$ cat src/rtl/fpga_cfg_pkg.sv
`default_nettype none
// ============================================================================
// fpga_cfg_pkg
// Shared fixed-point configuration and math-library types.
// Revision: 1.1 - divider latency constant and state type
// ============================================================================
package fpga_cfg_pkg;

   localparam int FP_WIDTH       = 32;
   localparam int FP_QINT        = 16;
   localparam int FP_QFRAC       = 16;
   // Accept-to-valid_out edge count of fx_div, for scheduler alignment
   localparam int FP_DIV_LATENCY = FP_WIDTH + FP_QFRAC + 1;

   typedef enum logic [1:0] {
      IDLE   = 2'd0,
      CALC   = 2'd1,
      FINISH = 2'd2
   } div_state_e;

endpackage
`default_nettype wire

$ cat src/rtl/fx_div.sv
`default_nettype none
// ============================================================================
// fx_div
// Sequential signed Q-format divider: restoring radix-2, one quotient bit/clk.
// Revision: 1.0 - initial release
// ============================================================================
module fx_div
   import fpga_cfg_pkg::*;
#(
   parameter int WIDTH = FP_WIDTH,
   parameter int QINT  = FP_QINT,
   parameter int QFRAC = FP_QFRAC
) (
   input  logic                    clk,
   input  logic                    rst_n,
   input  logic                    valid_in,
   output logic                    ready_in,
   input  logic signed [WIDTH-1:0] a,
   input  logic signed [WIDTH-1:0] b,
   output logic signed [WIDTH-1:0] result,
   output logic                    valid_out,
   output logic                    dbz,
   output logic                    ovf
);

   localparam int ITER  = WIDTH + QFRAC;
   localparam int CNT_W = $clog2(ITER);

   localparam logic [CNT_W-1:0] c_cnt_last = CNT_W'(ITER - 1);
   localparam logic [WIDTH-1:0] c_max_pos  = {1'b0, {(WIDTH-1){1'b1}}};
   localparam logic [WIDTH-1:0] c_max_neg  = {1'b1, {(WIDTH-1){1'b0}}};

   generate
      if (QINT + QFRAC != WIDTH) begin : g_bad_qformat
         $error("fx_div: QINT + QFRAC must equal WIDTH");
      end
   endgenerate

   // Returns {quotient bit, new remainder}; remainder always stays below |b|
   function automatic logic [WIDTH:0] restore_step(
      input logic [WIDTH-1:0] rem,
      input logic             din,
      input logic [WIDTH-1:0] dvs
   );
      logic [WIDTH:0] sh;
      sh = {rem, din};
      if (sh >= {1'b0, dvs}) begin
         restore_step = {1'b1, WIDTH'(sh - {1'b0, dvs})};
      end else begin
         restore_step = {1'b0, sh[WIDTH-1:0]};
      end
   endfunction

   div_state_e       r_state;
   div_state_e       w_next;
   logic [ITER-1:0]  r_dividend;
   logic [ITER-1:0]  r_quot;
   logic [WIDTH-1:0] r_divisor;
   logic [WIDTH-1:0] r_rem;
   logic [CNT_W-1:0] r_cnt;
   logic             r_neg;
   logic             r_a_neg;
   logic             r_dbz_pend;

   logic [WIDTH-1:0] w_a_mag;
   logic [WIDTH-1:0] w_b_mag;
   logic [WIDTH:0]   w_step;
   logic [WIDTH-1:0] w_q_lo;
   logic             w_q_hi_nz;
   logic             w_ovf_pos;
   logic             w_ovf_neg;

   // Unsigned view keeps |-2^(WIDTH-1)| exact
   assign w_a_mag   = a[WIDTH-1] ? $unsigned(-a) : $unsigned(a);
   assign w_b_mag   = b[WIDTH-1] ? $unsigned(-b) : $unsigned(b);
   assign w_step    = restore_step(r_rem, r_dividend[ITER-1], r_divisor);

   assign w_q_lo    = r_quot[WIDTH-1:0];
   assign w_q_hi_nz = |r_quot[ITER-1:WIDTH];
   assign w_ovf_pos = !r_neg && (w_q_hi_nz || w_q_lo[WIDTH-1]);
   assign w_ovf_neg =  r_neg && (w_q_hi_nz || (w_q_lo[WIDTH-1] && (|w_q_lo[WIDTH-2:0])));

   always_comb begin
      w_next   = r_state;
      ready_in = 1'b0;
      case (r_state)
         IDLE: begin
            ready_in = 1'b1;
            if (valid_in) begin
               w_next = (b == '0) ? FINISH : CALC;
            end
         end
         CALC: begin
            if (r_cnt == '0) begin
               w_next = FINISH;
            end
         end
         FINISH: begin
            w_next = IDLE;
         end
         default: begin
            w_next = IDLE;
         end
      endcase
   end

   always_ff @(posedge clk or negedge rst_n) begin
      if (!rst_n) begin
         r_state    <= IDLE;
         r_dividend <= '0;
         r_quot     <= '0;
         r_divisor  <= '0;
         r_rem      <= '0;
         r_cnt      <= '0;
         r_neg      <= 1'b0;
         r_a_neg    <= 1'b0;
         r_dbz_pend <= 1'b0;
         result     <= '0;
         valid_out  <= 1'b0;
         dbz        <= 1'b0;
         ovf        <= 1'b0;
      end else begin
         r_state   <= w_next;
         valid_out <= 1'b0;
         case (r_state)
            IDLE: begin
               if (valid_in) begin
                  r_dividend <= {w_a_mag, {QFRAC{1'b0}}};
                  r_divisor  <= w_b_mag;
                  r_neg      <= a[WIDTH-1] ^ b[WIDTH-1];
                  r_a_neg    <= a[WIDTH-1];
                  r_dbz_pend <= (b == '0);
                  r_cnt      <= c_cnt_last;
                  r_rem      <= '0;
                  r_quot     <= '0;
               end
            end
            CALC: begin
               r_dividend <= r_dividend << 1;
               r_rem      <= w_step[WIDTH-1:0];
               r_quot     <= {r_quot[ITER-2:0], w_step[WIDTH]};
               r_cnt      <= r_cnt - CNT_W'(1);
            end
            FINISH: begin
               valid_out <= 1'b1;
               if (r_dbz_pend) begin
                  result <= r_a_neg ? c_max_neg : c_max_pos;
                  dbz    <= 1'b1;
                  ovf    <= 1'b0;
               end else if (w_ovf_pos) begin
                  result <= c_max_pos;
                  dbz    <= 1'b0;
                  ovf    <= 1'b1;
               end else if (w_ovf_neg) begin
                  result <= c_max_neg;
                  dbz    <= 1'b0;
                  ovf    <= 1'b1;
               end else begin
                  // -0 in two's complement is 0, so a zero quotient stays zero
                  result <= r_neg ? -w_q_lo : w_q_lo;
                  dbz    <= 1'b0;
                  ovf    <= 1'b0;
               end
            end
            default: begin
            end
         endcase
      end
   end

endmodule
`default_nettype wire
$ cat config.mk
export PLATFORM = ihp-sg13g2
export DESIGN_NAME = fx_div
export DESIGN_NICKNAME = d
export VERILOG_FILES = /design/src/rtl/fpga_cfg_pkg.sv /design/src/rtl/fx_div.sv
export SDC_FILE = /design/constraint.sdc
export NUM_CORES = 1
export LEC_CHECK = 0
export ABC_AREA = 1
export BUFFER_PORTS_ARGS = -buffer_cell sg13g2_buf_4
export CORE_ASPECT_RATIO = 0.6
export CORE_MARGIN = 22
export CORE_UTILIZATION = 35
export DETAILED_ROUTE_END_ITERATION = 10
export HOLD_SLACK_MARGIN = 0.05
export MAX_ROUTING_LAYER = Metal4
export SYNTH_ARGS = -nofsm -noshare
export SYNTH_HDL_FRONTEND = slang
export SYNTH_SLANG_ARGS = --single-unit
export TNS_END_PERCENT = 1
$ cat constraint.sdc
create_clock -name clk -period 3.4 [get_ports clk]
set_clock_uncertainty 0.05 [all_clocks]
set_input_delay 0.68 -clock clk [delete_from_list [all_inputs] [get_ports clk]]
set_output_delay 0.68 -clock clk [all_outputs]
set_load 0.01 [all_outputs]
# == After elaboration in Yosys (flattened, before gate mapping) ==
# Cells that the tools add are included.
# totals
ff_bits,206
latchBits,0
ram_bits,0
mem_bits_ro,0
inputBits,67
out_inout_bits,36
wordCells,65
memories,0
# classes
addsub,5
n_mul,0
n_div,0
magnitude_cmp,1
eq_ne,4
shift,0
n_mux,26
bitwise,1
n_reduce_logical,15
# op_table
op,count
32-bit 2-to-1 mux,8
48-bit case mux with 2 select lines,2
48-bit 2-to-1 mux,2
32-bit negator,3
32-bit case mux with 2 select lines,1
33-bit by 32-bit >= comparator with 1-bit output,1
33-bit 2-to-1 mux,1
32-bit zero test,1
32-bit subtractor,1
31-bit OR reduction,1
16-bit OR reduction,1
6-bit case mux with 2 select lines,1
6-bit zero test,1
1-bit 2-to-1 mux,6
2-bit 2-to-1 mux,3
6-bit 2-to-1 mux,1
2-bit AND reduction,3
"6-bit by 1-bit subtractor with 6-bit output, second input constant",1
"2-bit != test, second input constant",2
2-bit case mux with 2 select lines,1
1-bit logical AND,3
"2-bit by 1-bit equality test with 1-bit output, second input constant",1
"2-bit equality test, second input constant",1
2-bit zero test,1
4 further kinds,5

# == Depth between registers and ports, before layout ==
# Gate-level depths: netlist of the first run.
# logic_depth
depth_word,7
mapped_depth,37
ltp_nobuf,36

# == Worst setup path after synthesis of the first run ==
# No wires, ideal clock.
# synth_timing
path_kind,in2reg
from,in b[2]
to,reg r_divisor[30]
setup_time_ns,0.126
arrival_ns,2.805
required_ns,3.224
path_slack_ns,0.419
stages,29
n_path_buf,0
cell_sequence,inv_4 nand3_1 nand2b_2 nor4_2 nand3b_1 nor2_2 inv_2 nor3_2 nand2b_2 nor2_2 inv_2 nor2_2 inv_2 nor3_2 nand2b_2 nor2_2 inv_2 nor2_2 inv_2 nor3_2 nand3b_1 nand2b_2 nor3_2 nand2b_2 nor2_2 nor2_2 a21oi_2 xor2_1 a21oi_1
# synth_via
elab_chain_len,2
# synth_rtl
element,line_no,text
start: declaration,fx_div.sv:19,"input logic signed [WIDTH-1:0] b,"
32-bit negator,fx_div.sv:75,assign w_b_mag = b[WIDTH-1] ? $unsigned(-b) : $unsigned(b);
32-bit 2-to-1 mux,fx_div.sv:75,
end signal: assignment,fx_div.sv:129,r_divisor <= w_b_mag;
end: declaration,fx_div.sv:58,logic [WIDTH-1:0] r_divisor;
# Every way passes these cells.
# A chain may end at the register's enable or synchronous reset.

==> flow_summary.ini, run 1 <==
[timing]
fin_tns_setup_ps = 0
tightest_slew_ps = 385
finalCritPeriodShare_pct = 92.1
setup_ws_ps = 267
drv_fanout = 1
setup_violations = 0
fin_crit_ps = 3130
hold_ws_ps = 235
max_freq_mhz = 319
grt_setup_unrepaired = yes
maxSlewHeadroom_pct = 84.6
hold_viol_final = 0
slew_viol_final = 0

[cells_and_area]
stdcell_area_um2 = 24600
mostFrequentLayoutCells = o21ai_1, dfrbpq_1, a21oi_1
layout.nets = 1714
layout_commonest_cell = o21ai_1
fin_util_pct = 42.6
drive_above_1_share_pct = 16.6
syn_to_final_growth_pct = 19.8
antennaDiodeCount = 0

[synthesis]
synth_top_flop_cell = dfrbpq_1
syn_avg_cell_area_um2 = 14.4
yosys_warnings = 1
ys_seq_area_share_pct = 45.3
synth_area_um2 = 20600
syn_inst = 1423
ys_ff_latch = 190
synth.net_count = 1490
yosys.cell_types.count = 33

[clock_network]
cts_buffer_depth = 3
numCtsBuffers = 49
cts_tree = built
clk_latency_ps = 300
clk_pin_slew_ps = 20
cts_hold_buffers = 0
cts-root-buf = buf_16
htreeDepth = 5
numClockSinks = 190

[grt]
grt_pass1_wl_um = 63600
grt_overflow = 0
antenna_found_initial = 0
first_global_vias = 10400
grt_usage_pct = 8.70
grt_max_degree = 17

[routing]
wl_metal2_um = 19700
vias_per_cell = 5.89
ant_nets = 0
wl_metal3_um = 19600
drt_iter0_markers = 311
drt_wl_total_um = 39800
route.metal4.wl_um = 484
wl_per_cell_um = 24.2
vias = 9703
drc = 0
drtPass1Iterations = 4

[floorplan]
pin_count = 103
die_h_um = 232
fp.dieArea_um2 = 82700
die_w_um = 357
tap-cell-count = 0
floorplan.initialDensity_pct = 35.5
core_um2 = 57900
num_rows = 49

[critical_path]
critPathSlowestCell = nand3b_1
startpoint_type = input port
cp_common_cell = nor2_2
cp.arrival_ps = 3250
worstPathMaxFanout = 3
path_class = input port to flip-flop
endpoint_kind = flip-flop
cpPeakStageDelay_ps = 160
required_ps = 3520

[job]
maxCapViolCount = 0

[placed_design]
port_buffers = 102
dp_hpwl_um = 31300
dpl-instance-area_um2 = 22300
dp_worst_setup_slack_ps = -63.0
gp_congestion = 0.600

[min_path]
hold_path.class = flip-flop to flip-flop

[pwr]
worst_ir_drop_vdd_uv = 7170
cellLeakagePower_nw = 2240
p_per_area_nw_per_um2 = 473

[run_status]
violations = max-fanout violations
outcome = complete, but fails checks
==> layer usage <==
layer | share of wire [%] | GRT usage (%) | vias to the layer above
Metal5 | 0 | - | -
Metal2 | 50 | 13.9 | 4384
Metal1 | - | - | 5222
Metal3 | 49 | 11.5 | 97
Metal4 | 1.2 | 0 | 0
==> where the power goes <==
| part | total, W | switching [W] | internal, W |
|---|---|---|---|
| sequential | 0.00454 | 0.000328 | 0.00421 |
| combinational | 0.00420 | 0.00251 | 0.00168 |
| clock | 0.00292 | 0.000827 | 0.00209 |
| total | 0.0117 | 0.00367 | 0.00798 |
==> what timing repair did <==
item / CTS / global route
gates resized for setup: 0 / 17
endpoints found under the setup margin: 0 / 61
setup buffers: 0 / 7
==> worst paths after layout <==
kind                       slack [ps]              to  depth (start not counted)  startpoint
setup reg to reg                  310       r_rem[11]                         37    r_rem[0]
hold reg to reg                   240       r_rem[31]                          2   r_rem[31]
hold / removal                    240       r_rem[31]                          2   r_rem[31]
max in group asynchronous        1800  r_dividend[43]                          5       rst_n
setup / recovery                  270      r_dbz_pend                         30        b[0]
min in group asynchronous         580       r_quot[1]                          1       rst_n
==> metrics by stage <==
step           total power [W]  instances
5_1_grt                 0.0124       1647
2_1_floorplan          0.00761       1423
3_3_place_gp           0.00856       1589
3_5_place_dp           0.00865       1589
6_report                0.0117       1647
4_1_cts                 0.0116       1640
==> critical path, delay by kind of cell <==
kind,cells,cell delay (ps)
buffers and inverters,7,300
AO/OA/AOI/OAI,1,70
AND/OR/NAND/NOR,22,2220
==> final cells by class <==
class	instances	area, µm²
Sequential cell	190	9310
Multi-Input combinational cell	991	9530
Inverter	169	973
Timing Repair Buffer	246	2580
Fill cell	3555	33200
Clock buffer	49	2220
Clock inverter	2	10.9
==> cell families (layout without fill, tap and decap cells) <==
family,after synthesis,after routing,share of synthesized area (%)
AOI/OAI and AO/OA,438,438,20.2
and+or+nand+nor,436,436,17.9
buffers and inverters,242,466,8.44
DFF,190,190,45.3
xor gates and xnor gates,117,117,8.26
==> Yosys cell counts, drive strengths merged (7+ instances only) <==
| library cell | number | share of area (%) |
|---|---|---|
| buf | 73 | 3.7 |
| xor2 | 31 | 2.2 |
| xnor2 | 86 | 6.1 |
| nor2 | 150 | 5.6 |
| dfrbpq | 190 | 45 |
| inv | 169 | 4.7 |
| o21ai | 228 | 10 |
| a21oi | 205 | 9.8 |
| nor2b | 17 | 0.79 |
| nor4 | 7 | 0.53 |
| nand2 | 181 | 6.6 |
| nand2b | 27 | 1.4 |
| nor3 | 16 | 1.1 |
| nand3 | 27 | 1.2 |
==> flip-flops by register name, summed over array words and instances (netlist names), 2 cells and up <==
name        cells
r_quot         48
r_dividend     32
r_divisor      32
r_rem          32
result         32
r_cnt           6
r_state         2
No activity file was read; power rests on OpenSTA's default activity.
==> run 2, diff against run 1 <==
==> constraint.sdc (replaced) <==
create_clock -name clk -period 3.4 [get_ports clk]
set_clock_uncertainty 0.05 [all_clocks]
set_input_delay 0.34 -clock clk [delete_from_list [all_inputs] [get_ports clk]]
set_output_delay 0.34 -clock clk [all_outputs]
set_load 0.01 [all_outputs]
==> run 2 against run 1 <==
Effect of this change:
- the run still ends with max-fanout violations unresolved
- first-iteration DRC count shrank 7.7%
- critical path depth is 5 lower
- highest routed layer unchanged
- cell count barely moved
- critical endpoint is now result[19]
- largest power group unchanged
- non-clock buffer count fell by 1
- combinational power is essentially flat
- setup slack got worse by 0.68 ps
==> flow_summary.ini, run 2 (synthesis gave the netlist of run 1 again) <==
[placed_design]
gp_congestion = 0.600
dpl-instance-area_um2 = 22300
dp_worst_setup_slack_ps = 272
dp_hpwl_um = 31600
port_buffers = 102
dpl.cell_count = 1591

[floorplan]
tap-cell-count = 0
die_h_um = 232
die_w_um = 357
num_rows = 49
core_um2 = 57900
pin_count = 103
floorplan.initialDensity_pct = 35.5
fp.dieArea_um2 = 82700

[critical_path]
critPathSlowestCell = buf_1
startpoint_type = flip-flop
cp_common_cell = nor2_2
endpoint_kind = flip-flop
cp.arrival_ps = 3250
path_class = flip-flop to flip-flop
worstPathMaxFanout = 8
cp_num_buf_inv = 5
required_ps = 3510
crit_family = simple AND/OR/NAND/NOR gates
cpPeakStageDelay_ps = 270

[pwr]
cellLeakagePower_nw = 2240
p_per_area_nw_per_um2 = 474
worst_ir_drop_vdd_uv = 5950
power_w = 0.0117

[grt]
grt_overflow = 0
antenna_found_initial = 0
grt_pass1_wl_um = 65500
grt_usage_pct = 8.89
grt_max_degree = 17
first_global_vias = 10700

[cells_and_area]
instances_no_fill = 1646
antennaDiodeCount = 0
drive_above_1_share_pct = 16.2
mostFrequentLayoutCells = o21ai_1, dfrbpq_1, a21oi_1
syn_to_final_growth_pct = 19.8
largest_register = r_quot
layout.nets = 1713
largest_register_ffs = 48
layout_commonest_cell = o21ai_1
stdcell_area_um2 = 24600

[routing]
wl_metal2_um = 20300
drt_iter0_markers = 287
top_layer = Metal4
vias_per_cell = 5.96
drtPass1Iterations = 4
drc = 0
vias = 9803
wl_metal3_um = 19800
ant_nets = 0
drt_wl_total_um = 40500
route.metal4.wl_um = 430
wl_per_cell_um = 24.6

[timing]
grt_setup_unrepaired = yes
max_freq_mhz = 319
drv_fanout = 1
hold_viol_final = 0
fin_crit_ps = 3130
maxSlewHeadroom_pct = 82.9
tightest_slew_ps = 428
slew_viol_final = 0
setup_ws_ps = 267
setup_violations = 0
finalCritPeriodShare_pct = 92.2

[run_status]
outcome = complete, but fails checks
violations = max-fanout violations

[clock_network]
numCtsBuffers = 49
numClockSinks = 190
clk_pin_slew_ps = 20
cts_buffer_depth = 3
cts_tree = built
cts-root-buf = buf_16
clk_latency_ps = 310
htreeDepth = 5

[min_path]
hold_path.class = input port to flip-flop

[job]
maxCapViolCount = 0
run 2: cell count changes in the layout (fill, tap and decap cells not counted):
cell / delta
dfrbpq_1: +2
or2_2: -1
nand2_1: +1
buf_2: -4
nand2_2: -1
buf_8: +1
buf_1: +1
buf_4: +1
dfrbpq_2: -2
or2_1: +1
run 2: area by class of cell:
| type | instances | area [µm²] |
|---|---|---|
| Timing Repair Buffer | 245 | 2590 |
| Clock buffer | 49 | 2220 |
| Sequential cell | 190 | 9310 |
| Clock inverter | 2 | 10.9 |
| Multi-Input combinational cell | 991 | 9530 |
| Fill cell | 3551 | 33200 |
| Inverter | 169 | 973 |
run 2: power breakdown:
part / switching (W) / internal (W) / total (W)
Combinational: 0.00253 / 0.00169 / 0.00422
Clock: 0.000826 / 0.00209 / 0.00292
Sequential: 0.000327 / 0.00421 / 0.00453
Total: 0.00369 / 0.00799 / 0.0117
run 2: worst reg2reg max path, delay by kind of cell, from the launching register on:
| family | cells | stage delay (ps) |
|---|---|---|
| AND/OR/NAND/NOR | 18 | 2090 |
| AO/OA/AOI/OAI | 2 | 200 |
| flip-flops | 1 | 220 |
| buffers and inverters | 5 | 440 |
run 2: metal layers:
metal   GRT usage (%)  up-vias
Metal2           14.1     4475
Metal3           11.8       89
Metal4         0.0357        0
Metal5              -        -
Metal1              -     5239
run 2: final timing paths:
path / start / endpoint / slack, ps / cells past startpoint
worst max register to register: r_quot[0] / result[19] / 270 / 25
min in group asynchronous: rst_n / r_quot[0] / 230 / 1
worst min-delay path: a[0] / r_dividend[16] / 190 / 3
worst min register to register: r_dividend[17] / r_dividend[17] / 240 / 2
worst max-delay path: r_quot[0] / result[19] / 270 / 25
max in group asynchronous: rst_n / r_dividend[38] / 2020 / 5
run 2: timing repair:
item | in CTS | in global routing
endpoints found under the hold margin | 0 | 0
gates resized for setup | 0 | 10
setup buffers | 0 | 4
endpoints found under the setup margin | 0 | 29
hold buffers | 0 | 0
run 2: through the flow:
stage | TNS, ps | hold WS (ps) | util [%]
2_1_floorplan | 0 | 216 | -
6_report | 0 | 191 | 42.6
3_5_place_dp | 0 | 232 | 38.6
4_1_cts | 0 | 153 | 42.4
3_3_place_gp | 0 | 227 | 38.6
5_1_grt | -125 | 115 | 42.6
==> run 3, diff against run 2 <==
--- a/config.mk
+++ b/config.mk
@@ -7,9 +7,10 @@
 export LEC_CHECK = 0
 export ABC_AREA = 1
 export BUFFER_PORTS_ARGS = -buffer_cell sg13g2_buf_4
-export CORE_ASPECT_RATIO = 0.6
+export CORE_ASPECT_RATIO = 1.4
 export CORE_MARGIN = 22
 export CORE_UTILIZATION = 35
+export CTS_BUF_LIST = sg13g2_buf_16
 export DETAILED_ROUTE_END_ITERATION = 10
 export HOLD_SLACK_MARGIN = 0.05
 export MAX_ROUTING_LAYER = Metal4
==> run 3 against run 2 <==
Effect of this change:
- the flow still finishes with violations (max-fanout violations)
- die area down 0.48%
- cell area shrank 0.38%
- cell count shrank 0.30%
==> flow_summary.ini, run 3 (synthesis gave the netlist of run 1 again) <==
[grt]
grt_max_degree = 17
grt_usage_pct = 8.40
antenna_found_initial = 0
grt_pass1_wl_um = 60800
grt_overflow = 0
first_global_vias = 9847

[cells_and_area]
drive_above_1_share_pct = 16.0
fin_util_pct = 42.3
antennaDiodeCount = 0
layout_commonest_cell = o21ai_1
mostFrequentLayoutCells = o21ai_1, dfrbpq_1, a21oi_1
layout.nets = 1708
largest_register_ffs = 48
largest_register = r_quot
syn_to_final_growth_pct = 19.3

[critical_path]
cp.arrival_ps = 3130
startpoint_type = flip-flop
reg2reg_to = result[15]
path_class = flip-flop to flip-flop
cpPeakStageDelay_ps = 220
cp_common_cell = nor2_2
required_ps = 3510
worstPathMaxFanout = 8
r2r_slack_ps = 380
endpoint_kind = flip-flop
crit_family = simple AND/OR/NAND/NOR gates
cp_num_buf_inv = 5
r2r-start = r_quot[0]
critPathSlowestCell = dfrbpq_1
r2r_cells = 25

[timing]
maxSlewHeadroom_pct = 85.7
finalCritPeriodShare_pct = 88.9
fin_tns_setup_ps = 0
max_freq_mhz = 331
setup_violations = 0
tightest_slew_ps = 359
drv_fanout = 1
hold_viol_final = 0
grt_setup_unrepaired = yes
fin_crit_ps = 3020
slew_viol_final = 0

[clock_network]
numClockSinks = 190
cts_buffer_depth = 3
cts-root-buf = buf_16
post-cts-setup-buffer-count = 0
cts_tree = built
htreeDepth = 5
numCtsBuffers = 49
clk_latency_ps = 290
clk_pin_slew_ps = 20

[job]
maxCapViolCount = 0

[placed_design]
gp_congestion = 0.620
port_buffers = 102
dp_hpwl_um = 29200

[floorplan]
pin_count = 103
floorplan.initialDensity_pct = 35.5
tap-cell-count = 0
core_um2 = 58000
die_w_um = 249
die_h_um = 331
num_rows = 75
fp.dieArea_um2 = 82300

[run_status]
outcome = complete, but fails checks
violations = max-fanout violations

[routing]
drtPass1Iterations = 4
vias_per_cell = 5.82
route.metal4.wl_um = 866
drt_wl_total_um = 37300
drc = 0
top_layer = Metal4
ant_nets = 0
drt_iter0_markers = 316
wl_per_cell_um = 22.7
vias = 9555
wl_metal2_um = 20300
wl_metal3_um = 16100

[pwr]
worst_ir_drop_vdd_uv = 8760
p_per_area_nw_per_um2 = 468
cellLeakagePower_nw = 2250

[min_path]
hold_path.class = input port to flip-flop
min_path_cells = 3
hold_start = a[0]
hold_end = r_dividend[16]
[run 3: cell types whose count changed in the layout (fill, tap and decap cells not counted), moves of 2 or more]
cell   before  now
buf_4     106  103
buf_2       4    6
buf_8       2    0
buf_1     133  131
[run 3: how the worst max path moves through the flow]
| stage | depth (start not counted) | end | slack [ps] | start |
|---|---|---|---|---|
| after CTS | 25 | result[15] | 270 | r_quot[0] |
| after global placement | 30 | r_dbz_pend | 330 | b[0] |
| after floorplan | 29 | r_divisor[30] | 760 | b[2] |
| final | 25 | result[15] | 380 | r_quot[0] |
| after global routing | 37 | r_rem[9] | -4 | r_rem[0] |
| after detailed placement | 30 | r_dbz_pend | 230 | b[0] |
[run 3: cell type report]
class / count / area, µm²
clock buffers: 49 / 2220
clock inverters: 2 / 10.9
fillers: 3577 / 33400
inverters: 169 / 973
multi-input cells: 991 / 9520
flip-flops and latches: 190 / 9310
repair buffers: 240 / 2500
[run 3: power breakdown]
part,switching [W],total (W),internal [W]
registers,0.000309,0.00452,0.00421
clock network,0.000808,0.00290,0.00209
logic,0.00244,0.00408,0.00163
[run 3: timing repair]
item | in CTS | in global routing
endpoints found under the setup margin | 0 | 13
gates resized for setup | 0 | 5
hold buffers | 0 | 0
[run 3: routing by layer]
metal | vias to the layer above | global-route usage [%]
Metal5 | - | -
Metal4 | 0 | 0.0267
Metal3 | 130 | 9.29
Metal2 | 4201 | 15.6
Metal1 | 5224 | -
[run 3: metrics by stage]
stage | std cells | setup slack, ps | total power [W] | hold WS (ps) | instance area (µm²)
after floorplan | 1423 | 759 | 0.00761 | 216 | 20600
after global placement | 1590 | 333 | 0.00852 | 229 | 22300
after detailed placement | 1590 | 233 | 0.00861 | 234 | 22300
after CTS | 1641 | 270 | 0.0115 | 164 | 24500
after global routing | 1641 | -3.71 | 0.0122 | 138 | 24500
final | 1641 | 377 | 0.0115 | 189 | 24500
[run 3: tightest hold or removal path, stage by stage]
cell and delay, ps:
buf_4 70, inv_4 30, o21ai_1 50
